File: src/rtl/checksum_pkg.sv
// Shared definitions for the streaming ones'-complement checksum engine.
//   LANE_WIDTH  : width of one checksum word
//   state_e     : engine FSM states
//   ones_fold16 : one ones'-complement fold step (low half + high half)
//   keep_mask   : expands one byte-keep bit into an 8-bit data mask
package checksum_pkg;

  localparam int unsigned LANE_WIDTH = 16;

  typedef enum logic [2:0] {
    StIdle,
    StAccum,
    StFold1,
    StFold2,
    StDone
  } state_e;

  function automatic logic [31:0] ones_fold16(input logic [31:0] x);
    return {16'h0000, x[15:0]} + {16'h0000, x[31:16]};
  endfunction

  function automatic logic [7:0] keep_mask(input logic keep);
    return {8{keep}};
  endfunction

endpackage

File: src/rtl/checksum_lane_adder.sv
// Combinational masked adder tree over the 16-bit lanes of one beat.
//   i_data : beat data, big-endian (first byte in the top bits)
//   i_keep : byte enables, bit i guards data bits [8i+7:8i]
//   o_sum  : plain binary sum of the masked lanes (no ones'-complement wrap)
module checksum_lane_adder
  import checksum_pkg::*;
#(
  parameter int unsigned DATA_WIDTH = 32,
  parameter int unsigned SUM_W      = LANE_WIDTH + $clog2(DATA_WIDTH / LANE_WIDTH)
) (
  input  logic [DATA_WIDTH-1:0]   i_data,
  input  logic [DATA_WIDTH/8-1:0] i_keep,
  output logic [SUM_W-1:0]        o_sum
);

  localparam int unsigned LANES  = DATA_WIDTH / LANE_WIDTH;
  localparam int unsigned KEEP_W = DATA_WIDTH / 8;

  logic [DATA_WIDTH-1:0] w_masked;

  always_comb begin
    w_masked = '0;
    for (int b = 0; b < KEEP_W; b++) begin
      w_masked[b*8 +: 8] = i_data[b*8 +: 8] & keep_mask(i_keep[b]);
    end
  end

  always_comb begin
    o_sum = '0;
    for (int j = 0; j < LANES; j++) begin
      o_sum = o_sum + SUM_W'(w_masked[j*LANE_WIDTH +: LANE_WIDTH]);
    end
  end

endmodule

File: src/rtl/checksum_stream_engine.sv
// Streaming Internet checksum engine (generate / verify) with packet framing.
//   clk, reset (async, active-low), enable (freeze when low)
//   seed, mode        : sampled with the first beat of a packet
//   in_data/in_keep/in_valid/in_last/in_ready : beat input handshake
//   out_checksum/out_ok/out_len/out_valid/out_ready : result handshake
module checksum_stream_engine
  import checksum_pkg::*;
#(
  parameter int unsigned DATA_WIDTH = 32,
  parameter int unsigned ACC_WIDTH  = 32
) (
  input  logic                    clk,
  input  logic                    reset,
  input  logic                    enable,
  input  logic [15:0]             seed,
  input  logic                    mode,
  input  logic [DATA_WIDTH-1:0]   in_data,
  input  logic [DATA_WIDTH/8-1:0] in_keep,
  input  logic                    in_valid,
  input  logic                    in_last,
  output logic                    in_ready,
  output logic [15:0]             out_checksum,
  output logic                    out_ok,
  output logic [15:0]             out_len,
  output logic                    out_valid,
  input  logic                    out_ready
);

  localparam int unsigned LANES     = DATA_WIDTH / LANE_WIDTH;
  localparam int unsigned KEEP_W    = DATA_WIDTH / 8;
  localparam int unsigned SUM_W     = LANE_WIDTH + $clog2(LANES);
  localparam int unsigned EXT_W     = ACC_WIDTH + 4;
  // Weight of a carry out of the accumulator, modulo 2^16-1: 2^ACC == 2^(ACC mod 16).
  // For the default 32-bit accumulator this is bit 0, the classic end-around carry.
  localparam int unsigned CARRY_POS = ACC_WIDTH % 16;

  state_e               r_state;
  logic [ACC_WIDTH-1:0] r_acc;
  logic                 r_mode;
  logic [15:0]          r_len;

  logic                 w_idle;
  logic                 w_accept;
  logic [SUM_W-1:0]     w_lane_sum;
  logic [ACC_WIDTH-1:0] w_base;
  logic [EXT_W-1:0]     w_raw;
  logic [EXT_W-1:0]     w_pass1;
  logic [ACC_WIDTH-1:0] w_acc_next;
  logic [31:0]          w_fold;
  logic [4:0]           w_keep_cnt;
  logic [16:0]          w_len_sum;
  logic [15:0]          w_len_next;

  assign w_idle   = (r_state == StIdle);
  assign in_ready = reset & enable & (w_idle | (r_state == StAccum));
  assign w_accept = in_valid & in_ready;

  checksum_lane_adder #(
    .DATA_WIDTH (DATA_WIDTH),
    .SUM_W      (SUM_W)
  ) u_lane_adder (
    .i_data (in_data),
    .i_keep (in_keep),
    .o_sum  (w_lane_sum)
  );

  // First beat starts from the seed; later beats continue the running sum.
  assign w_base  = w_idle ? ACC_WIDTH'(seed) : r_acc;
  assign w_raw   = EXT_W'(w_base) + EXT_W'(w_lane_sum);
  assign w_pass1 = EXT_W'(w_raw[ACC_WIDTH-1:0])
                 + (EXT_W'(w_raw[EXT_W-1:ACC_WIDTH]) << CARRY_POS);
  // A second wrap absorbs the rare carry produced by the first one; it cannot overflow again.
  assign w_acc_next = w_pass1[ACC_WIDTH-1:0]
                    + (ACC_WIDTH'(w_pass1[EXT_W-1:ACC_WIDTH]) << CARRY_POS);

  assign w_fold = ones_fold16(32'(r_acc));

  always_comb begin
    w_keep_cnt = '0;
    for (int b = 0; b < KEEP_W; b++) begin
      w_keep_cnt = w_keep_cnt + 5'(in_keep[b]);
    end
  end

  assign w_len_sum  = 17'(w_idle ? 16'h0000 : r_len) + 17'(w_keep_cnt);
  assign w_len_next = w_len_sum[16] ? 16'hFFFF : w_len_sum[15:0];
  assign out_len    = r_len;

  always_ff @(posedge clk or negedge reset) begin
    if (!reset) begin
      r_state      <= StIdle;
      r_acc        <= '0;
      r_mode       <= 1'b0;
      r_len        <= '0;
      out_checksum <= '0;
      out_ok       <= 1'b0;
      out_valid    <= 1'b0;
    end else if (enable) begin
      unique case (r_state)
        StIdle, StAccum: begin
          if (w_accept) begin
            r_acc <= w_acc_next;
            r_len <= w_len_next;
            if (w_idle) begin
              r_mode <= mode;
            end
            r_state <= in_last ? StFold1 : StAccum;
          end
        end
        StFold1: begin
          r_acc   <= ACC_WIDTH'(w_fold);
          r_state <= StFold2;
        end
        StFold2: begin
          r_acc        <= ACC_WIDTH'(w_fold);
          out_checksum <= r_mode ? w_fold[15:0] : ~w_fold[15:0];
          out_ok       <= (w_fold[15:0] == 16'hFFFF);
          out_valid    <= 1'b1;
          r_state      <= StDone;
        end
        StDone: begin
          if (out_ready) begin
            out_valid <= 1'b0;
            r_state   <= StIdle;
          end
        end
        default: r_state <= StIdle;
      endcase
    end
  end

endmodule

File: config.mk
export PLATFORM = asap7
export DESIGN_NAME = checksum_stream_engine
export DESIGN_NICKNAME = d
export VERILOG_FILES = /design/src/rtl/checksum_pkg.sv /design/src/rtl/checksum_lane_adder.sv /design/src/rtl/checksum_stream_engine.sv
export SDC_FILE = /design/constraint.sdc
export NUM_CORES = 1
export LEC_CHECK = 0
export BUFFER_PORTS_ARGS = -buffer_cell BUFx4_ASAP7_75t_R
export CAP_MARGIN = 20
export CORE_ASPECT_RATIO = 1.2
export CORE_MARGIN = 3
export CORE_UTILIZATION = 50
export CORNER = TC
export CTS_CLUSTER_DIAMETER = 10
export DETAILED_ROUTE_END_ITERATION = 10
export PLACE_DENSITY = 0.74
export SYNTH_ARGS = -nofsm -noshare
export SYNTH_HDL_FRONTEND = slang
export SYNTH_SLANG_ARGS = --single-unit
File: constraint.sdc
# times in ps, capacitances in fF
create_clock -name clk -period 710 [get_ports clk]
set_input_delay 35.5 -clock clk [delete_from_list [all_inputs] [get_ports clk]]
set_output_delay 35.5 -clock clk [all_outputs]
set_load 1 [all_outputs]
File: asap7_excerpts/config.mk
# From asap7/config.mk (excerpt)
# A value set with ?= is a default, which the design's own settings replace.
export DONT_USE_CELLS          = *x1p*_ASAP7* *xp*_ASAP7*
export DONT_USE_CELLS          += SDF* ICG*
export IO_PLACER_H             ?= M4
export IO_PLACER_V             ?= M5
export MIN_ROUTING_LAYER       ?= M2
export MIN_CLK_ROUTING_LAYER   ?= M4
export MAX_ROUTING_LAYER       ?= M7
File: asap7_excerpts/tech.lef
# From asap7/lef/asap7_tech_1x_201209.lef (excerpt)
LAYER M2
  TYPE ROUTING ;
  DIRECTION HORIZONTAL ;
  WIDTH 0.018 ;
  PITCH 0.045 0.036 ;
END M2
LAYER M3
  TYPE ROUTING ;
  DIRECTION VERTICAL ;
  PITCH 0.036 ;
  WIDTH 0.018 ;
END M3
LAYER M4
  TYPE ROUTING ;
  DIRECTION HORIZONTAL ;
  PITCH 0.048 ;
  WIDTH 0.024 ;
END M4
LAYER M5
  TYPE ROUTING ;
  DIRECTION VERTICAL ;
  PITCH 0.048 ;
  WIDTH 0.024 ;
END M5
LAYER M6
  TYPE ROUTING ;
  DIRECTION HORIZONTAL ;
  PITCH 0.064 ;
  WIDTH 0.032 ;
END M6
LAYER M7
  TYPE ROUTING ;
  DIRECTION VERTICAL ;
  PITCH 0.064 ;
  WIDTH 0.032 ;
  TYPE ROUTING ;
  DIRECTION VERTICAL ;
END M7
# From asap7/lef/asap7sc7p5t_28_R_1x_220121a.lef (excerpt)
SITE asap7sc7p5t
  CLASS CORE ;
  SIZE 0.054 BY 0.270 ;
END asap7sc7p5t
File: asap7_excerpts/setRC.tcl
# From asap7/setRC.tcl (excerpt)
# Resistance in kohm and capacitance in fF, per um of wire. Final timing uses extracted values instead.
set_layer_rc -layer M2 -resistance 4.62311E-02 -capacitance 1.84542E-01
set_layer_rc -layer M3 -resistance 3.63251E-02 -capacitance 1.53955E-01
set_layer_rc -layer M4 -resistance 2.03083E-02 -capacitance 1.89434E-01
set_layer_rc -layer M5 -resistance 1.93005E-02 -capacitance 1.71593E-01
set_layer_rc -layer M6 -resistance 1.18619E-02 -capacitance 1.76146E-01
set_layer_rc -layer M7 -resistance 1.25311E-02 -capacitance 1.47030E-01
set_wire_rc -signal -resistance 3.23151E-02 -capacitance 1.73323E-01
set_wire_rc -clock -resistance 5.13971E-02 -capacitance 1.44549E-01
File: asap7_excerpts/cells.lib
/* An excerpt, not the whole library; the values are those that the flow read. It holds, for a
   selection of cell families, the type with the most instances after synthesis of run 1. It also
   covers part of the worst setup path after layout of run 1. Delay tables are given for some arcs
   of that path, cut to the rows and columns near its slews and loads. Where several tables fit an
   arc's edges, the slowest sets its delay; tables that set no delay on this path are left out. All
   files have the units and conditions of the first. Everything else is left out. */
/* asap7/lib/NLDM/asap7sc7p5t_AO_RVT_TT_nldm_211120.lib.gz */
library (asap7sc7p5t_AO_RVT_TT_nldm_211120) {
  delay_model : table_lookup;
  capacitive_load_unit (1,ff);
  leakage_power_unit : "1pW";
  time_unit : "1ps";
  voltage_unit : "1V";
  nom_temperature : 25;
  nom_voltage : 0.7;
  operating_conditions (PVT_0P7V_25C) {
    process : 1;
    temperature : 25;
    voltage : 0.7;
  }
  lu_table_template (delay_template_7x7_x1) {
    variable_1 : input_net_transition;
    variable_2 : total_output_net_capacitance;
  }
  cell (AO21x1_ASAP7_75t_R) {
    area : 0.08748;
    leakage_power () {
      value : 121.333;
    }
    pin (Y) {
      direction : output;
      function : "(A1 * A2) + (B)";
    }
    pin (A1) {
      direction : input;
      capacitance : 0.556025;
      rise_capacitance : 0.556025;
      fall_capacitance : 0.547479;
    }
    pin (A2) {
      direction : input;
      capacitance : 0.57002;
      rise_capacitance : 0.57002;
      fall_capacitance : 0.56961;
    }
    pin (B) {
      direction : input;
      capacitance : 0.570737;
      rise_capacitance : 0.56451;
      fall_capacitance : 0.570737;
    }
  }
  cell (AO31x2_ASAP7_75t_R) {
    area : 0.23328;
    pin (Y) {
      direction : output;
      function : "(A1 * A2 * A3) + (B)";
      timing () {
        related_pin : "A1";
        timing_sense : positive_unate;
        timing_type : combinational;
        cell_fall (delay_template_7x7_x1) {
          index_1 ("10, 20, 40");
          index_2 ("2.88, 5.76, 11.52");
          values ( \
            "22.535, 27.7563, 37.3966", \
            "24.963, 30.1623, 39.8018", \
            "28.8925, 34.2236, 43.9711" \
          );
        }
      }
    }
    pin (A1) {
      direction : input;
      capacitance : 1.10756;
      rise_capacitance : 1.09548;
      fall_capacitance : 1.10756;
    }
    pin (A2) {
      direction : input;
      capacitance : 1.03094;
      rise_capacitance : 1.03094;
      fall_capacitance : 1.02899;
    }
    pin (A3) {
      direction : input;
      capacitance : 1.02065;
      rise_capacitance : 1.02065;
      fall_capacitance : 1.01781;
    }
    pin (B) {
      direction : input;
      capacitance : 0.911775;
      rise_capacitance : 0.911775;
      fall_capacitance : 0.910546;
    }
  }
}
/* asap7/lib/NLDM/asap7sc7p5t_INVBUF_RVT_TT_nldm_220122.lib.gz */
library (asap7sc7p5t_INVBUF_RVT_TT_nldm_211120) {
  lu_table_template (delay_template_7x7_x1) {
    variable_1 : input_net_transition;
    variable_2 : total_output_net_capacitance;
  }
  cell (INVx1_ASAP7_75t_R) {
    area : 0.04374;
    leakage_power () {
      value : 51.1588;
    }
    pin (Y) {
      direction : output;
      function : "!A";
      timing () {
        related_pin : "A";
        timing_sense : negative_unate;
        timing_type : combinational;
        cell_rise (delay_template_7x7_x1) {
          index_1 ("20, 40, 80");
          index_2 ("1.44, 2.88");
          values ( \
            "15.2686, 21.1646", \
            "20.6986, 28.2361", \
            "28.1233, 38.7407" \
          );
        }
      }
    }
    pin (A) {
      direction : input;
      capacitance : 0.619928;
      rise_capacitance : 0.619928;
      fall_capacitance : 0.619647;
    }
  }
}
/* asap7/lib/NLDM/asap7sc7p5t_OA_RVT_TT_nldm_211120.lib.gz */
library (asap7sc7p5t_OA_RVT_TT_nldm_211120) {
  lu_table_template (delay_template_7x7_x1) {
    variable_1 : input_net_transition;
    variable_2 : total_output_net_capacitance;
  }
  cell (OA21x2_ASAP7_75t_R) {
    area : 0.10206;
    pin (Y) {
      direction : output;
      function : "(A1 * B) + (A2 * B)";
      timing () {
        related_pin : "A2";
        timing_sense : positive_unate;
        timing_type : combinational;
        cell_fall (delay_template_7x7_x1) {
          index_1 ("10, 20");
          index_2 ("2.88, 5.76");
          values ( \
            "28.5773, 34.3032", \
            "31.7266, 37.4671" \
          );
        }
      }
    }
    pin (A1) {
      direction : input;
      capacitance : 0.554684;
      rise_capacitance : 0.547145;
      fall_capacitance : 0.554684;
    }
    pin (A2) {
      direction : input;
      capacitance : 0.584891;
      rise_capacitance : 0.583924;
      fall_capacitance : 0.584891;
    }
    pin (B) {
      direction : input;
      capacitance : 0.572654;
      rise_capacitance : 0.572654;
      fall_capacitance : 0.565111;
    }
  }
}
/* asap7/lib/NLDM/asap7sc7p5t_SEQ_RVT_TT_nldm_220123.lib */
library (asap7sc7p5t_SEQ_RVT_TT_nldm_220123) {
  lu_table_template (delay_template_7x7) {
    variable_1 : input_net_transition;
    variable_2 : total_output_net_capacitance;
  }
  cell (DFFASRHQNx1_ASAP7_75t_R) {
    area : 0.37908;
    leakage_power () {
      value : 288.555;
    }
    pin (QN) {
      direction : output;
      function : "IQN";
      timing () {
        related_pin : "CLK";
        timing_sense : non_unate;
        timing_type : rising_edge;
        cell_fall (delay_template_7x7) {
          index_1 ("20, 40");
          index_2 ("2.88, 5.76");
          values ( \
            "72.3062, 85.7377", \
            "77.9739, 91.4094" \
          );
        }
      }
    }
    pin (CLK) {
      direction : input;
      capacitance : 0.462899;
      rise_capacitance : 0.462899;
      fall_capacitance : 0.461096;
    }
    pin (D) {
      direction : input;
      capacitance : 0.561679;
      rise_capacitance : 0.561679;
      fall_capacitance : 0.558755;
    }
    pin (RESETN) {
      direction : input;
      capacitance : 0.73979;
      rise_capacitance : 0.73979;
      fall_capacitance : 0.737324;
    }
    pin (SETN) {
      direction : input;
      capacitance : 1.07945;
      rise_capacitance : 1.07724;
      fall_capacitance : 1.07945;
    }
    ff (IQN,IQNN) {
      clear : "!SETN";
      clocked_on : "CLK";
      next_state : "!D";
      preset : "!RESETN";
    }
  }
}
/* asap7/lib/NLDM/asap7sc7p5t_SIMPLE_RVT_TT_nldm_211120.lib.gz */
library (asap7sc7p5t_SIMPLE_RVT_TT_nldm_211120) {
  lu_table_template (delay_template_7x7_x1) {
    variable_1 : input_net_transition;
    variable_2 : total_output_net_capacitance;
  }
  cell (AND2x2_ASAP7_75t_R) {
    area : 0.08748;
    leakage_power () {
      value : 149.786;
    }
    pin (Y) {
      direction : output;
      function : "(A * B)";
      timing () {
        related_pin : "B";
        timing_sense : positive_unate;
        timing_type : combinational;
        cell_fall (delay_template_7x7_x1) {
          index_1 ("20, 40");
          index_2 ("1.44, 2.88");
          values ( \
            "24.3725, 27.4639", \
            "30.8326, 34.0313" \
          );
        }
      }
    }
    pin (A) {
      direction : input;
      capacitance : 0.483326;
      rise_capacitance : 0.483326;
      fall_capacitance : 0.470103;
    }
    pin (B) {
      direction : input;
      capacitance : 0.526322;
      rise_capacitance : 0.526025;
      fall_capacitance : 0.526322;
    }
  }
  cell (FAx1_ASAP7_75t_R) {
    area : 0.20412;
    pin (CON) {
      direction : output;
      function : "(!A * !B) + (!A * !CI) + (!B * !CI)";
    }
    pin (SN) {
      direction : output;
      function : "(A * B * !CI) + (A * !B * CI) + (!A * B * CI) + (!A * !B * !CI)";
      timing () {
        related_pin : "CON";
        timing_sense : negative_unate;
        timing_type : combinational_fall;
        when : "(A * B * !CI)";
        cell_fall (delay_template_7x7_x1) {
          index_1 ("80, 160, 320");
          index_2 ("0.72, 1.44, 2.88");
          values ( \
            "23.8213, 30.5483, 41.0534", \
            "30.8099, 39.9598, 54.6252", \
            "39.1439, 51.6344, 71.6335" \
          );
        }
      }
    }
    pin (A) {
      direction : input;
      capacitance : 1.82696;
      rise_capacitance : 1.82329;
      fall_capacitance : 1.82696;
    }
    pin (B) {
      direction : input;
      capacitance : 1.99671;
      rise_capacitance : 1.99586;
      fall_capacitance : 1.99671;
    }
    pin (CI) {
      direction : input;
      capacitance : 1.49446;
      rise_capacitance : 1.4923;
      fall_capacitance : 1.49446;
    }
  }
  cell (OR4x1_ASAP7_75t_R) {
    area : 0.10206;
    pin (Y) {
      direction : output;
      function : "(A) + (B) + (C) + (D)";
      timing () {
        related_pin : "D";
        timing_sense : positive_unate;
        timing_type : combinational;
        cell_fall (delay_template_7x7_x1) {
          index_1 ("10, 20, 40, 80");
          index_2 ("2.88, 5.76, 11.52");
          values ( \
            "48.3407, 59.393, 79.099", \
            "50.2253, 61.2706, 80.98", \
            "53.5922, 64.6341, 84.3385", \
            "58.8766, 70.0989, 89.9795" \
          );
        }
      }
    }
    pin (A) {
      direction : input;
      capacitance : 0.596175;
      rise_capacitance : 0.596175;
      fall_capacitance : 0.592498;
    }
    pin (B) {
      direction : input;
      capacitance : 0.551855;
      rise_capacitance : 0.541074;
      fall_capacitance : 0.551855;
    }
    pin (C) {
      direction : input;
      capacitance : 0.547777;
      rise_capacitance : 0.537029;
      fall_capacitance : 0.547777;
    }
    pin (D) {
      direction : input;
      capacitance : 0.567232;
      rise_capacitance : 0.554792;
      fall_capacitance : 0.567232;
    }
  }
  cell (XNOR2x2_ASAP7_75t_R) {
    area : 0.16038;
    leakage_power () {
      value : 236.537;
    }
    pin (Y) {
      direction : output;
      function : "(A * B) + (!A * !B)";
    }
    pin (A) {
      direction : input;
      capacitance : 0.972655;
      rise_capacitance : 0.968393;
      fall_capacitance : 0.972655;
    }
    pin (B) {
      direction : input;
      capacitance : 0.940348;
      rise_capacitance : 0.940348;
      fall_capacitance : 0.83577;
    }
  }
}
After elaboration in Yosys (flattened, before gate mapping)
Cells that the tools add are included.
- register bits after elaboration: 70
- logic and storage cells: 55
- mux-type cells: 12
- bitwise gates (word level): 9
- reduce and logical (&&, ||, !) cells: 11
- $add $sub $neg: 9
- equal/unequal tests: 7
- operator list (operator ; number):
    32-bit two-way mux ; 2
    32-bit case mux with 2 select lines ; 1
    16-bit two-way mux ; 3
    16-bit by 16-bit adder with 17-bit output ; 2
    32-bit by 1-bit adder with 33-bit output ; 1
    32-bit by 17-bit adder with 33-bit output ; 1
    32-bit by 1-bit adder with 32-bit output ; 1
    8-bit AND ; 4
    16-bit by 4-bit adder with 17-bit output ; 1
    16-bit equality test, second input constant ; 1
    16-bit inverter ; 1
    3-bit case mux with 4 select lines ; 1
    3-bit AND reduction ; 4
    3-bit by 2-bit equality test with 1-bit output, second input constant ; 2
    3-bit two-way mux ; 2
    3-bit by 1-bit adder with 4-bit output ; 1
    2-bit != test, second input constant ; 2
    4-bit AND reduction ; 1
    2-bit nonzero test ; 2
    2-bit OR reduction ; 2
    2-bit by 1-bit adder with 3-bit output ; 1
    1-bit AND ; 3
    3-bit by 1-bit equality test with 1-bit output, second input constant ; 1
    3-bit equality test, second input constant ; 1
    other kinds (7) ; 7

Logic depth before layout (Yosys ltp)
Gate-level depths: netlist of run 1.
- word-level depth: 7
- mapped depth: 20

Modules after synthesis
Synthesis of run 1 repeated with hierarchy kept, for this count alone.
- cells, all modules: 989
- area, all modules: 123.084 um^2
- by module, submodules not included (module ; area an instance (um^2) ; sequential area each (um^2) ; cells each ; instances):
    checksum_stream_engine ; 100.135 ; 26.536 ; 771 ; 1
    checksum_lane_adder ; 22.949 ; 0.000 ; 218 ; 1

Least setup slack after synthesis of run 1
Ideal clock, no wire load.
- path type: register to register
- start point: register r_state[1]
- end point: register r_acc[23]
- cell stages (with the launch flop): 20
- arrival: 714.1 ps
- slack: -32.2 ps
- path through: DFFASRHQNx1 > BUFx2 > AND3x1 > BUFx2 > BUFx2 > BUFx2 > AND2x2 > AO21x1 > FAx1 > INVx1 > FAx1 > MAJx2 > OA21x2 > OR4x1 > AO211x2 > AO31x2 > OR4x1 > OR2x2 > OR5x1 > AOI22x1
- longest elaborated chain between the ends: 7
- elaborated cells between the ends (all ways): 18
- those cells by class: add/sub: 3; eq/ne: 4; mux: 3; bitwise: 3; reduce/logical: 5
- ends and longest elaborated chain (item ; RTL line ; RTL):
    from (decl) ; checksum_stream_engine.sv:37 ; state_e r_state;
    from (signal assigned) ; checksum_stream_engine.sv:91 ; r_state <= StIdle;
    from (signal assigned) ; checksum_stream_engine.sv:107 ; r_state <= in_last ? StFold1 : StAccum;
    from (signal assigned) ; checksum_stream_engine.sv:112 ; r_state <= StFold2;
    3-bit zero test ; checksum_stream_engine.sv:54, checksum_stream_engine.sv:99 ;
    32-bit two-way mux ; checksum_stream_engine.sv:68 ; assign w_base = w_idle ? ACC_WIDTH'(seed) : r_acc;
    32-bit by 17-bit adder with 33-bit output ; checksum_stream_engine.sv:69 ; assign w_raw = EXT_W'(w_base) + EXT_W'(w_lane_sum);
    32-bit by 1-bit adder with 33-bit output ; checksum_stream_engine.sv:71 ; + (EXT_W'(w_raw[EXT_W-1:ACC_WIDTH]) << CARRY_POS);
    32-bit by 1-bit adder with 32-bit output ; checksum_stream_engine.sv:74 ; + (ACC_WIDTH'(w_pass1[EXT_W-1:ACC_WIDTH]) << CARRY_POS);
    32-bit two-way mux ; checksum_stream_engine.sv:101 ; if (w_accept) begin
    32-bit case mux with 2 select lines ; checksum_stream_engine.sv:99 ; unique case (r_state)
    to (signal assigned) ; checksum_stream_engine.sv:102 ; r_acc <= w_acc_next;
    to (signal assigned) ; checksum_stream_engine.sv:111 ; r_acc <= ACC_WIDTH'(w_fold);
    to (signal assigned) ; checksum_stream_engine.sv:115 ; r_acc <= ACC_WIDTH'(w_fold);
    to (decl) ; checksum_stream_engine.sv:38 ; logic [ACC_WIDTH-1:0] r_acc;
Several ways; a longest one is shown, not always the timed one. The select of a mux whose other input is x is not followed.
A chain may end at the register's enable or synchronous reset.

Worst setup path after layout of run 1
Ends and elaborated chain as after synthesis.

Use of the excerpt's cells after synthesis of run 1
- cells by type (library cell ; number ; area of all instances (um^2)):
    INVx1 ; 83 ; 3.630
    AND2x2 ; 75 ; 6.561
    AO21x1 ; 75 ; 6.561
    DFFASRHQNx1 ; 70 ; 26.536
    XNOR2x2 ; 67 ; 10.745
    OA21x2 ; 35 ; 3.572
    FAx1 ; 22 ; 4.491
    OR4x1 ; 17 ; 1.735
    AO31x2 ; 1 ; 0.233
    types not in the excerpt (31) ; 355 ; 38.652
    total ; 800 ; 102.716

Worst setup path after layout of run 1, arc by arc
With extracted wires. A load is pins plus wire; the timer also models wire resistance, so a delay can differ from the table's value at that load.
- path type: register to register
- launch clock arrival: 64.4 ps
- arcs (library cell ; timing arc ; edges ; wire delay to the input (ps) ; slew at the input (ps) ; fanout ; load capacitance (fF) ; arc delay (ps)):
    DFFASRHQNx1 ; CLK to QN ; rise to fall ; 0.0 ; 23.7 ; 4 ; 3.00 ; 73.8
    AND3x1 ; C to Y ; fall to fall ; 0.2 ; 39.3 ; 2 ; 2.89 ; 33.5
    BUFx3 ; A to Y ; fall to fall ; 0.4 ; 23.8 ; 10 ; 8.67 ; 31.6
    AND2x2 ; B to Y ; fall to fall ; 2.1 ; 26.7 ; 1 ; 0.80 ; 25.1
    AO21x1 ; B to Y ; fall to fall ; 0.1 ; 8.0 ; 1 ; 2.14 ; 27.1
    FAx1 ; A to CON ; fall to rise ; 0.3 ; 20.2 ; 5 ; 3.79 ; 48.1
    FAx1 ; CON to SN ; rise to fall ; 0.0 ; 84.2 ; 4 ; 2.42 ; 38.2
    INVx1 ; A to Y ; fall to rise ; 0.2 ; 74.8 ; 1 ; 1.90 ; 30.4
    FAx1 ; A to CON ; rise to fall ; 0.1 ; 36.0 ; 2 ; 2.23 ; 31.3
    MAJx2 ; B to Y ; fall to fall ; 0.1 ; 43.0 ; 2 ; 1.67 ; 40.5
    OA21x2 ; A2 to Y ; fall to fall ; 0.1 ; 13.5 ; 3 ; 3.05 ; 29.9
    OR4x1 ; A to Y ; fall to fall ; 0.4 ; 17.1 ; 3 ; 2.69 ; 43.9
    AO211x2 ; A1 to Y ; fall to fall ; 0.2 ; 28.2 ; 2 ; 2.19 ; 30.2
    AO31x2 ; A1 to Y ; fall to fall ; 0.1 ; 13.6 ; 7 ; 5.72 ; 27.7
    OR4x1 ; D to Y ; fall to fall ; 1.5 ; 25.4 ; 3 ; 2.93 ; 51.2
    OR2x2 ; A to Y ; fall to fall ; 0.3 ; 31.4 ; 5 ; 3.87 ; 35.2
    OR5x1 ; D to Y ; fall to fall ; 0.2 ; 21.5 ; 1 ; 1.02 ; 50.0
    AOI22x1 ; B1 to Y ; fall to rise ; 0.0 ; 19.2 ; 1 ; 0.77 ; 16.6
- arrival: 735.1 ps
- data required time: 755.0 ps
- slack: 19.9 ps

==> run summary, run 1 <==
CLOCKING
-------------------------------------------------------------------------------------------------
Number of buffers created by CTS                                                                9
Gates resized, CTS repair                                                                       0
Clock latency reported for the late side of the worst-skew pair                             67 ps
Max clock buf depth                                                                             2
Clock-pin slew on the worst setup and hold paths                                            24 ps
TritonCTS sink count                                                                           70
H-tree levels                                                                                   3
Clock tree from TritonCTS                                                                   built
Root Buffer Master                                                                   BUFx4_ASAP7_75t_R

CELLS AND AREA
-------------------------------------------------------------------------------------------------
Commonest non-fill, non-tap cells in the layout                                      BUFx4_ASAP7_75t_R (102), INVx1_ASAP7_75t_R (83), AND2x2_ASAP7_75t_R (75), AO21x1_ASAP7_75t_R (75)
Most frequent standard cell in the layout excluding fill and tap cells               BUFx4_ASAP7_75t_R
Layout fillers                                                                               1113
Diodes inserted                                                                                 0
Final nets                                                                                   1023
Layout area overhead                                                                        15.1%
Summed area of non-filler cells in the final layout                                     118 sq um
Share of layout cells above drive strength 1                                                42.3%
Layout Utilization                                                                          59.0%

STA
-------------------------------------------------------------------------------------------------
Crit path setup slack, layout                                                             19.9 ps
Timing-limited maximum frequency                                                         1450 MHz
Headroom to the max-slew limit                                                              35.1%
Number of max-slew violations in the final report                                               0
Clock Skews                                                                               6.21 ps
Final cycle utilization of the critical path                                                97.2%
Hold violation total from the final report                                                      0
Setup-violating endpoint count in the final report                                              0
Worst Max-Slew Pin Slew                                                                    208 ps
Final period demand of the worst path                                                      690 ps

ROUTING
-------------------------------------------------------------------------------------------------
Via count                                                                                    7514
Mean number of vias per cell                                                                 7.08
Number of nets with antenna violations after routing                                            0
Drc violations                                                                                  0
Starting DRT DRC Count                                                                        186
Final wirelength                                                                          2300 um
Average wire length per cell after detail routing                                         2.17 um
DR pass1 iterations                                                                             4

LOGIC SYNTHESIS
-------------------------------------------------------------------------------------------------
Yosys warns                                                                                     1
Top_reg_cell synth                                                                   DFFASRHQNx1_ASAP7_75t_R
Number of distinct library cell variants in the gate-level netlist after synthesis             40
Synth Area per Inst                                                                   0.128 sq um
#FFs+latches synth                                                                             70
Mapped Area                                                                             103 sq um
Async SR Flop Fraction                                                                       100%
Part of the Yosys area used for sequential elements                                         25.8%
Cells after synthesis                                                                         800

FLOORPLAN
-------------------------------------------------------------------------------------------------
Die boundary width                                                                        19.1 um
DIE HEIGHT                                                                                21.7 um
Initial cell density of the core                                                            51.3%
Num ports                                                                                      94
Die area                                                                                414 sq um
Total core area                                                                         200 sq um
Number of cell rows                                                                            57

RUN
-------------------------------------------------------------------------------------------------
Maximum Capacitance Violations                                                                  0

WORST SETUP PATH
-------------------------------------------------------------------------------------------------
Critical path data required time                                                           755 ps
Worst path bufs/invs                                                                            2
Sequence of cells on the critical path                                               AND3x1, BUFx3, AND2x2, AO21x1, FAx1, INVx1, FAx1, MAJx2, OA21x2, OR4x1, AO211x2, AO31x2, OR4x1, OR2x2, OR5x1, AOI22x1
Worst Reg2Reg Path Length in Cells                                                             16
Crit path to                                                                            r_acc[23]
Kind of start point of the critical path                                                 register
Critical path depth in cells                                                                   16
Startpoint of the most critical setup path                                             r_state[1]
Maximum fanout encountered on the critical timing path                                         10
Reg2Reg Launch Point                                                                   r_state[1]
End of the worst register-to-register path                                              r_acc[23]
Delay contributed by the slowest stage of the critical path                                 86 ps
Largest delay contributor family on the critical path                                simple AND/OR/NAND/NOR gates
Endpoint kind of the worst setup timing path                                             register
Reg-to-reg slack, setup                                                                     20 ps
Crit Path Category                                                                   register to register
Data arrival time of the critical path                                                     735 ps
Critical-path top delay cell                                                         FAx1_ASAP7_75t_R

MIN PATH
-------------------------------------------------------------------------------------------------
Worst Hold Class                                                                     input port to register

GLOBAL ROUTE
-------------------------------------------------------------------------------------------------
All-layer global routing usage                                                              6.63%
Sum of overflow across all layers after global routing                                          0
Pin count of the biggest net entering global routing                                           72
Number of global-route vias before repair                                                    6951
Global-route wire length before repair                                                    3600 um

PWR
-------------------------------------------------------------------------------------------------
Peak supply drop                                                                          2890 uV
Static Leak                                                                               88.4 nW
Cell Pwr Density                                                                     11400 nW/um^2
Tot Pwr                                                                                 0.00134 W

PLACE
-------------------------------------------------------------------------------------------------
Final HPWL DP                                                                             1900 um
Setup slack at placement                                                                  18.2 ps
Cell area after placement                                                               116 sq um
Final RePlAce weighted congestion                                                           0.572
Input/output buffers                                                                           93

RUN STATUS
-------------------------------------------------------------------------------------------------
Status                                                                               finished clean

==> layout make-up <==
| type | count | area (sq um) | share of cell area [%] |
|---|---|---|---|
| Tap cell | 114 | 3.32 | 2.81 |
| Clock buffer | 10 | 1.12 | 0.950 |
| Sequential cell | 70 | 26.5 | 22.5 |
| Inverter | 83 | 3.63 | 3.07 |
| Clock inverter | 6 | 0.539 | 0.456 |
| Multi-Input combinational cell | 599 | 69.0 | 58.4 |
| Timing Repair Buffer | 109 | 11.0 | 9.29 |
| Tie cell | 70 | 3.06 | 2.59 |
==> through the flow <==
step,TNS [ps],hold WS (ps),instances
floorplan,0,14.3,869
finish,0,8.56,1061
CTS,0,2.47,1059
detailed placement,0,56.8,1042
global placement,0,56.5,1042
global route,-0.434,5.07,1061
==> registers in the layout, summed over array words and instances, names as in the netlist <==
signal        count
out_checksum     16
out_len          16
out_ok            1
out_valid         1
r_acc            32
r_mode            1
r_state           3
==> worst reg2reg max path, delay by kind of cell (launching register included) <==
kind	cells	stage delay [ps]
flip-flops	1	74
AO/OA/AOI/OAI	5	132
AND/OR/NAND/NOR	6	244
adder cells (fa/ha/maj)	3	159
buffers and inverters	2	63
==> power by group <==
group          internal, W  switching, W
Sequential        0.000172     0.0000607
Combinational     0.000556      0.000476
Clock            0.0000330     0.0000467
Total             0.000761      0.000584
==> metal layers <==
layer,GRT usage (%),routed length [um]
M4,3.20,293
M2,13.8,805
M7,0,0
M6,0,0
M3,13.5,1140
M5,1.68,61
==> Yosys cell counts, drive strengths merged, types with 17 or more instances <==
| cell | n | area (sq um) |
|---|---|---|
| AND2 | 75 | 6.56 |
| INV | 83 | 3.63 |
| DFFASRHQN | 70 | 26.5 |
| OR2 | 29 | 2.54 |
| OA21 | 35 | 3.57 |
| OR4 | 17 | 1.74 |
| MAJ | 17 | 2.23 |
| XNOR2 | 67 | 10.7 |
| NOR2 | 30 | 2.62 |
| XOR2 | 23 | 3.69 |
| FA | 22 | 4.49 |
| AO21 | 75 | 6.56 |
| NAND2 | 39 | 3.41 |
| OR3 | 28 | 2.45 |
| BUF | 47 | 3.51 |
==> what timing repair did <==
action,CTS,global route
endpoints found under the setup margin,0,1
hold endpoints to repair,1,5
hold buffers,1,1
setup buffers,0,1
==> logic make-up (layout without fill, tap and decap cells) <==
family                     Yosys count  in the layout  synth area share, %
and+or+nand+nor                    262            262                 23.4
AOI/OAI and AO/OA                  208            208                 23.2
buffers and inverters              130            208                 6.96
xor gates and xnor gates            90             90                 14.1
DFF                                 70             70                 25.8
adders and majority gates           39             39                 6.54
other                                1             70               0.0426
==> worst min path at each step <==
stage                     depth (start not counted)                to    from
after floorplan                                   0   out_checksum[0]   reset
after global placement                            1            out_ok  out_ok
after detailed placement                          1            out_ok  out_ok
after CTS                                         1  out_checksum[12]   reset
after global routing                              3        r_state[2]  enable
final                                             3        r_state[2]  enable
Note: power is estimated with default switching activity, not from simulation.
==> run 2, diff against run 1 <==
- CORE_ASPECT_RATIO: 1.2 -> 1.1
- TNS_END_PERCENT: default -> 10
==> run summary, run 2 (synthesized netlist as in run 1, its figures left out) <==
RUN STATUS
-------------------------------------------------------------------------------------
Status                                                                   finished clean

ROUTING
-------------------------------------------------------------------------------------
M4 layer wire length in the routed design                                      306 um
Average wire length per cell after detail routing                             2.19 um
Wire length on M3                                                             1120 um
Starting DRT DRC Count                                                            155
Number of nets with antenna violations after routing                                0
DR pass1 iterations                                                                 4
Final wirelength                                                              2320 um
Drc violations                                                                      0
M2 routed wirelength after detailed routing                                    816 um
Mean number of vias per cell                                                     7.19
Via count                                                                        7626

PWR
-------------------------------------------------------------------------------------
Sequential cell fraction of total power                                         17.0%
Static Leak                                                                   89.6 nW
Net switching power figure                                                 0.000583 W
Comb power frac                                                                 76.0%
Peak supply drop                                                              2940 uV
Part of the power in the clock network                                           7.0%
Cell Pwr Density                                                         11500 nW/um^2
Cell-internal power                                                        0.000789 W
Switch share                                                                    42.5%

CLOCKING
-------------------------------------------------------------------------------------
TritonCTS sink count                                                               70
Max clock buf depth                                                                 2
H-tree levels                                                                       3
Clock tree from TritonCTS                                                       built
Number of buffers created by CTS                                                    9
Root Buffer Master                                                       BUFx4_ASAP7_75t_R
Clock-pin slew on the worst setup and hold paths                                22 ps
Clock latency reported for the late side of the worst-skew pair                 64 ps

CELLS AND AREA
-------------------------------------------------------------------------------------
Diodes inserted                                                                     0
Sequential cell area                                                       26.5 sq um
Layout fillers                                                                   1130
Share of layout cells above drive strength 1                                    42.8%
Flip-flop count of the largest register after layout                               32
Largest register by flop count                                                  r_acc
Most frequent standard cell in the layout excluding fill and tap cells   BUFx4_ASAP7_75t_R
Final nets                                                                       1028
Layout area overhead                                                            15.7%
Commonest non-fill, non-tap cells in the layout                          BUFx4_ASAP7_75t_R (102), INVx1_ASAP7_75t_R (83), AND2x2_ASAP7_75t_R (75), AO21x1_ASAP7_75t_R (75)
Total area of multi-input combinational cells                              69.0 sq um

GLOBAL ROUTE
-------------------------------------------------------------------------------------
Global-route wire length before repair                                        3580 um
Pin count of the biggest net entering global routing                               72
All-layer global routing usage                                                  6.70%
Number of global-route vias before repair                                        6762
Sum of overflow across all layers after global routing                              0

STA
-------------------------------------------------------------------------------------
Headroom to the max-slew limit                                                  34.7%
Number of max-slew violations in the final report                                   0
Hold violation total from the final report                                          0
Clock Skews                                                                   4.37 ps
RSZ-0062 raised after global routing                                            false
Setup-violating endpoint count in the final report                                  0
Crit path setup slack, layout                                                 21.2 ps
Worst Max-Slew Pin Slew                                                        209 ps
Final cycle utilization of the critical path                                    97.0%
Timing-limited maximum frequency                                             1450 MHz
Final period demand of the worst path                                          689 ps
Setup tns final                                                                  0 ps

WORST SETUP PATH
-------------------------------------------------------------------------------------
Crit Path Category                                                       register to register
Critical path data required time                                               754 ps
Data arrival time of the critical path                                         733 ps
Maximum fanout encountered on the critical timing path                             16
Kind of start point of the critical path                                     register
Endpoint kind of the worst setup timing path                                 register

FLOORPLAN
-------------------------------------------------------------------------------------
Die area                                                                    414 sq um
Initial cell density of the core                                                51.8%
Num ports                                                                          94
Number of cell rows                                                                54
Die boundary width                                                            19.7 um
Total core area                                                             198 sq um
DIE HEIGHT                                                                    21.0 um

PLACE
-------------------------------------------------------------------------------------
Setup slack at placement                                                      14.7 ps
Final HPWL DP                                                                 1900 um
Input/output buffers                                                               93
Final RePlAce weighted congestion                                               0.560

RUN
-------------------------------------------------------------------------------------
Maximum Capacitance Violations                                                      0

MIN PATH
-------------------------------------------------------------------------------------
Worst Hold Class                                                         input port to register

[run 2: changes by cell type in the layout (fill, tap and decap cells not counted), sizes merged]
cell and change:
BUF +10, INV -5
[run 2: cell type report]
type                            count  area share [%]
Multi-Input combinational cell    599            58.1
Sequential cell                    70            22.3
Timing Repair Buffer              114            9.56
Inverter                           83            3.05
Tap cell                          108            2.65
Tie cell                           70            2.58
Clock buffer                       15            1.71
Clock inverter                      1          0.0613
[run 2: repair_timing]
item                                    in CTS  in global routing
endpoints found under the hold margin        1                  8
endpoints found under the setup margin       0                  5
setup buffers                                0                  4
resized for setup                            0                  1
hold buffers                                 1                  1
[run 2: worst paths after layout]
kind,endpoint,cells after the start,from,slack (ps)
setup / recovery,r_acc[23],15,r_state[2],21
hold / removal,r_state[2],3,enable,7
setup reg to reg,r_acc[23],15,r_state[2],21
hold reg to reg,out_ok,1,out_ok,56
max in group asynchronous,r_acc[23],2,reset,639
min in group asynchronous,out_checksum[0],2,reset,11
[run 2: stage by stage]
stage	hold slack (ps)	area, sq um	total power (W)	util (%)	instances
floorplan	14.3	106	0.00112	-	869
global placement	56.7	116	0.00127	58.6	1038
detailed placement	57.1	116	0.00127	58.6	1038
CTS	3.59	118	0.00137	59.7	1055
global route	3.31	119	0.00143	59.9	1060
finish	6.60	119	0.00137	59.9	1060
[run 2: worst max-delay path: stages, from the launching register on]
cell                     delay [ps]
DFFASRHQNx1_ASAP7_75t_R          68
BUFx3_ASAP7_75t_R                34
AND2x2_ASAP7_75t_R               27
NAND2x1_ASAP7_75t_R              31
BUFx3_ASAP7_75t_R                51
AO21x1_ASAP7_75t_R               34
FAx1_ASAP7_75t_R                 76
XNOR2x2_ASAP7_75t_R              54
OR3x1_ASAP7_75t_R                34
OR4x1_ASAP7_75t_R                47
AO211x2_ASAP7_75t_R              30
AO31x2_ASAP7_75t_R               28
OR4x1_ASAP7_75t_R                51
OR2x2_ASAP7_75t_R                35
OR5x1_ASAP7_75t_R                50
AOI22x1_ASAP7_75t_R              16
[run 2: power groups by stage]
stage / clock network [W] / logic [W] / registers [W]
global route: 0.000100 / 0.00109 / 0.000237
detailed placement: 0 / 0.00104 / 0.000237
finish: 0.0000959 / 0.00104 / 0.000234
global placement: 0 / 0.00103 / 0.000236
floorplan: 0 / 0.000914 / 0.000211
CTS: 0.0000960 / 0.00104 / 0.000234
[run 2: routing by layer]
layer	global-route usage [%]	part of all wire (%)	up-vias
M1	-	-	2919
M2	14.6	35	4193
M3	13.1	48	462
M4	3.15	13	50
M5	1.83	3.0	2
M6	0	0.086	0
M7	0	0	-
==> run 3, diff against run 2 <==
--- a/config.mk
+++ b/config.mk
@@ -9,5 +9,5 @@
 export CAP_MARGIN = 20
 export CORE_ASPECT_RATIO = 1.1
-export CORE_MARGIN = 3
+export CORE_MARGIN = 2.5
 export CORE_UTILIZATION = 50
 export CORNER = TC
==> constraint.sdc (replaced) <==
# times in ps, capacitances in fF
create_clock -name clk -period 710 [get_ports clk]
set_input_delay 106.5 -clock clk [delete_from_list [all_inputs] [get_ports clk]]
set_output_delay 106.5 -clock clk [all_outputs]
set_load 1 [all_outputs]
==> run summary, run 3 (synthesized netlist as in run 1, its figures left out) <==
RUN STATUS
-------------------------------------------------------------------------------------
Status                                                                   finished clean

GLOBAL ROUTE
-------------------------------------------------------------------------------------
Sum of overflow across all layers after global routing                              0
Pin count of the biggest net entering global routing                               71
Number of global-route vias before repair                                        6799
Global-route wire length before repair                                        3580 um
All-layer global routing usage                                                  7.33%

ROUTING
-------------------------------------------------------------------------------------
M2 routed wirelength after detailed routing                                    869 um
Number of nets with antenna violations after routing                                0
Drc violations                                                                      0
DR pass1 iterations                                                                 4
M4 layer wire length in the routed design                                      251 um
Starting DRT DRC Count                                                            145
Final wirelength                                                              2320 um
Average wire length per cell after detail routing                             2.20 um
Wire length on M3                                                             1130 um
Mean number of vias per cell                                                     7.33
Via count                                                                        7743

PLACE
-------------------------------------------------------------------------------------
Final RePlAce weighted congestion                                               0.569
Input/output buffers                                                               93
Final HPWL DP                                                                 1880 um

CELLS AND AREA
-------------------------------------------------------------------------------------
Commonest non-fill, non-tap cells in the layout                          BUFx4_ASAP7_75t_R (102), INVx1_ASAP7_75t_R (83), AND2x2_ASAP7_75t_R (75), AO21x1_ASAP7_75t_R (75)
Flip-flop count of the largest register after layout                               32
Layout area overhead                                                            15.0%
Layout fillers                                                                   1098
Share of layout cells above drive strength 1                                    42.4%
Largest register by flop count                                                  r_acc
Final nets                                                                       1024
Diodes inserted                                                                     0
Most frequent standard cell in the layout excluding fill and tap cells   BUFx4_ASAP7_75t_R
Layout Utilization                                                              59.6%

FLOORPLAN
-------------------------------------------------------------------------------------
Initial cell density of the core                                                51.8%
Num ports                                                                          94
Die area                                                                    374 sq um
Die boundary width                                                            18.7 um
Number of cell rows                                                                54
Total core area                                                             198 sq um
DIE HEIGHT                                                                    20.0 um

RUN
-------------------------------------------------------------------------------------
Maximum Capacitance Violations                                                      0

STA
-------------------------------------------------------------------------------------
Timing-limited maximum frequency                                             1460 MHz
Setup-violating endpoint count in the final report                                  0
Clock Skews                                                                   4.74 ps
RSZ-0062 raised after global routing                                            false
Final period demand of the worst path                                          686 ps
Number of max-slew violations in the final report                                   0
Hold violation total from the final report                                          0
Worst Max-Slew Pin Slew                                                        232 ps
Setup tns final                                                                  0 ps
Headroom to the max-slew limit                                                  27.4%
Final cycle utilization of the critical path                                    96.7%

CLOCKING
-------------------------------------------------------------------------------------
Max clock buf depth                                                                 2
Clock latency reported for the late side of the worst-skew pair                 65 ps
Number of buffers created by CTS                                                    9
TritonCTS sink count                                                               70
Gates resized, CTS repair                                                           0
Clock tree from TritonCTS                                                       built
Root Buffer Master                                                       BUFx4_ASAP7_75t_R
Clock-pin slew on the worst setup and hold paths                                23 ps
H-tree levels                                                                       3
Count of buffers added by post-CTS timing repair for setup                          0
Post-CTS Hold Buffers                                                               0

MIN PATH
-------------------------------------------------------------------------------------
Number of cells traversed by the worst hold path                                    1
Worst Hold Class                                                         register to register
Min-Delay Endpoint                                                             out_ok
Startpoint of the worst hold path                                              out_ok

WORST SETUP PATH
-------------------------------------------------------------------------------------
Critical path data required time                                               754 ps
Kind of start point of the critical path                                     register
Crit Path Category                                                       register to register
Reg-to-reg slack, setup                                                         24 ps
Endpoint kind of the worst setup timing path                                 register
End of the worst register-to-register path                                   r_acc[8]
Data arrival time of the critical path                                         730 ps
Worst Reg2Reg Path Length in Cells                                                 16
Reg2Reg Launch Point                                                       r_state[2]
Maximum fanout encountered on the critical timing path                             17

PWR
-------------------------------------------------------------------------------------
Tot Pwr                                                                     0.00135 W
Cell Pwr Density                                                         11500 nW/um^2
Peak supply drop                                                              2840 uV
Static Leak                                                                   89.0 nW

-- run 3: report_power, final --
| group | switching [W] | internal, W |
|---|---|---|
| clock | 0.0000451 | 0.0000330 |
| combinational | 0.000482 | 0.000559 |
| sequential | 0.0000630 | 0.000172 |
| total | 0.000590 | 0.000764 |
-- run 3: through the flow --
| stage | hold WS, ps | cells | worst slack, ps | area (sq um) |
|---|---|---|---|---|
| 3_5_place_dp | 56.9 | 1040 | 20.8 | 117 |
| 3_3_place_gp | 56.9 | 1038 | 27.0 | 116 |
| 6_report | 55.7 | 1056 | 23.5 | 118 |
| 5_1_grt | 58.6 | 1056 | 2.22 | 118 |
| 2_1_floorplan | 54.8 | 869 | 1.63 | 106 |
| 4_1_cts | 56.1 | 1056 | 27.2 | 118 |
-- run 3: layout make-up --
cell class | instances | area [sq um] | share of cell area, %
tap | 108 | 3.15 | 2.67
clock buffer | 11 | 1.20 | 1.01
sequential | 70 | 26.5 | 22.5
clock inverter | 5 | 0.394 | 0.333
timing repair buffer | 110 | 11.2 | 9.49
tie | 70 | 3.06 | 2.59
inverter | 83 | 3.63 | 3.07
multi-input combinational | 599 | 69.0 | 58.4
-- run 3: layer usage --
metal / track usage [%] / share of wire [%] / vias up
M1: - / - / 2911
M2: 16.3 / 37 / 4326
M3: 14.7 / 49 / 452
M4: 2.79 / 11 / 52
M5: 1.87 / 2.9 / 2
M6: 0 / 0.043 / 0
M7: 0 / 0 / -
-- run 3: how the worst max path moves through the flow --
| stage | startpoint | to | slack, ps |
|---|---|---|---|
| 2_1_floorplan | r_state[1] | r_acc[23] | 2 |
| 3_3_place_gp | seed[2] | r_acc[23] | 27 |
| 3_5_place_dp | seed[2] | r_acc[23] | 21 |
| 4_1_cts | r_state[2] | r_acc[8] | 27 |
| 5_1_grt | r_state[2] | r_acc[8] | 2 |
| 6_report | r_state[2] | r_acc[8] | 24 |
-- run 3: critical path, cell delays in order (launching register included) --
cell and delay [ps]:
DFFASRHQNx1_ASAP7_75t_R 64, BUFx3_ASAP7_75t_R 31, AND2x2_ASAP7_75t_R 27, NAND2x1_ASAP7_75t_R 26
BUFx3_ASAP7_75t_R 49, AO21x1_ASAP7_75t_R 35, FAx1_ASAP7_75t_R 117, OR3x1_ASAP7_75t_R 50
AO221x1_ASAP7_75t_R 28, AO21x1_ASAP7_75t_R 27, MAJx2_ASAP7_75t_R 30, OAI22x1_ASAP7_75t_R 26
BUFx3_ASAP7_75t_R 35, AND4x1_ASAP7_75t_R 34, XNOR2x2_ASAP7_75t_R 36, OA211x2_ASAP7_75t_R 32
AOI21x1_ASAP7_75t_R 13
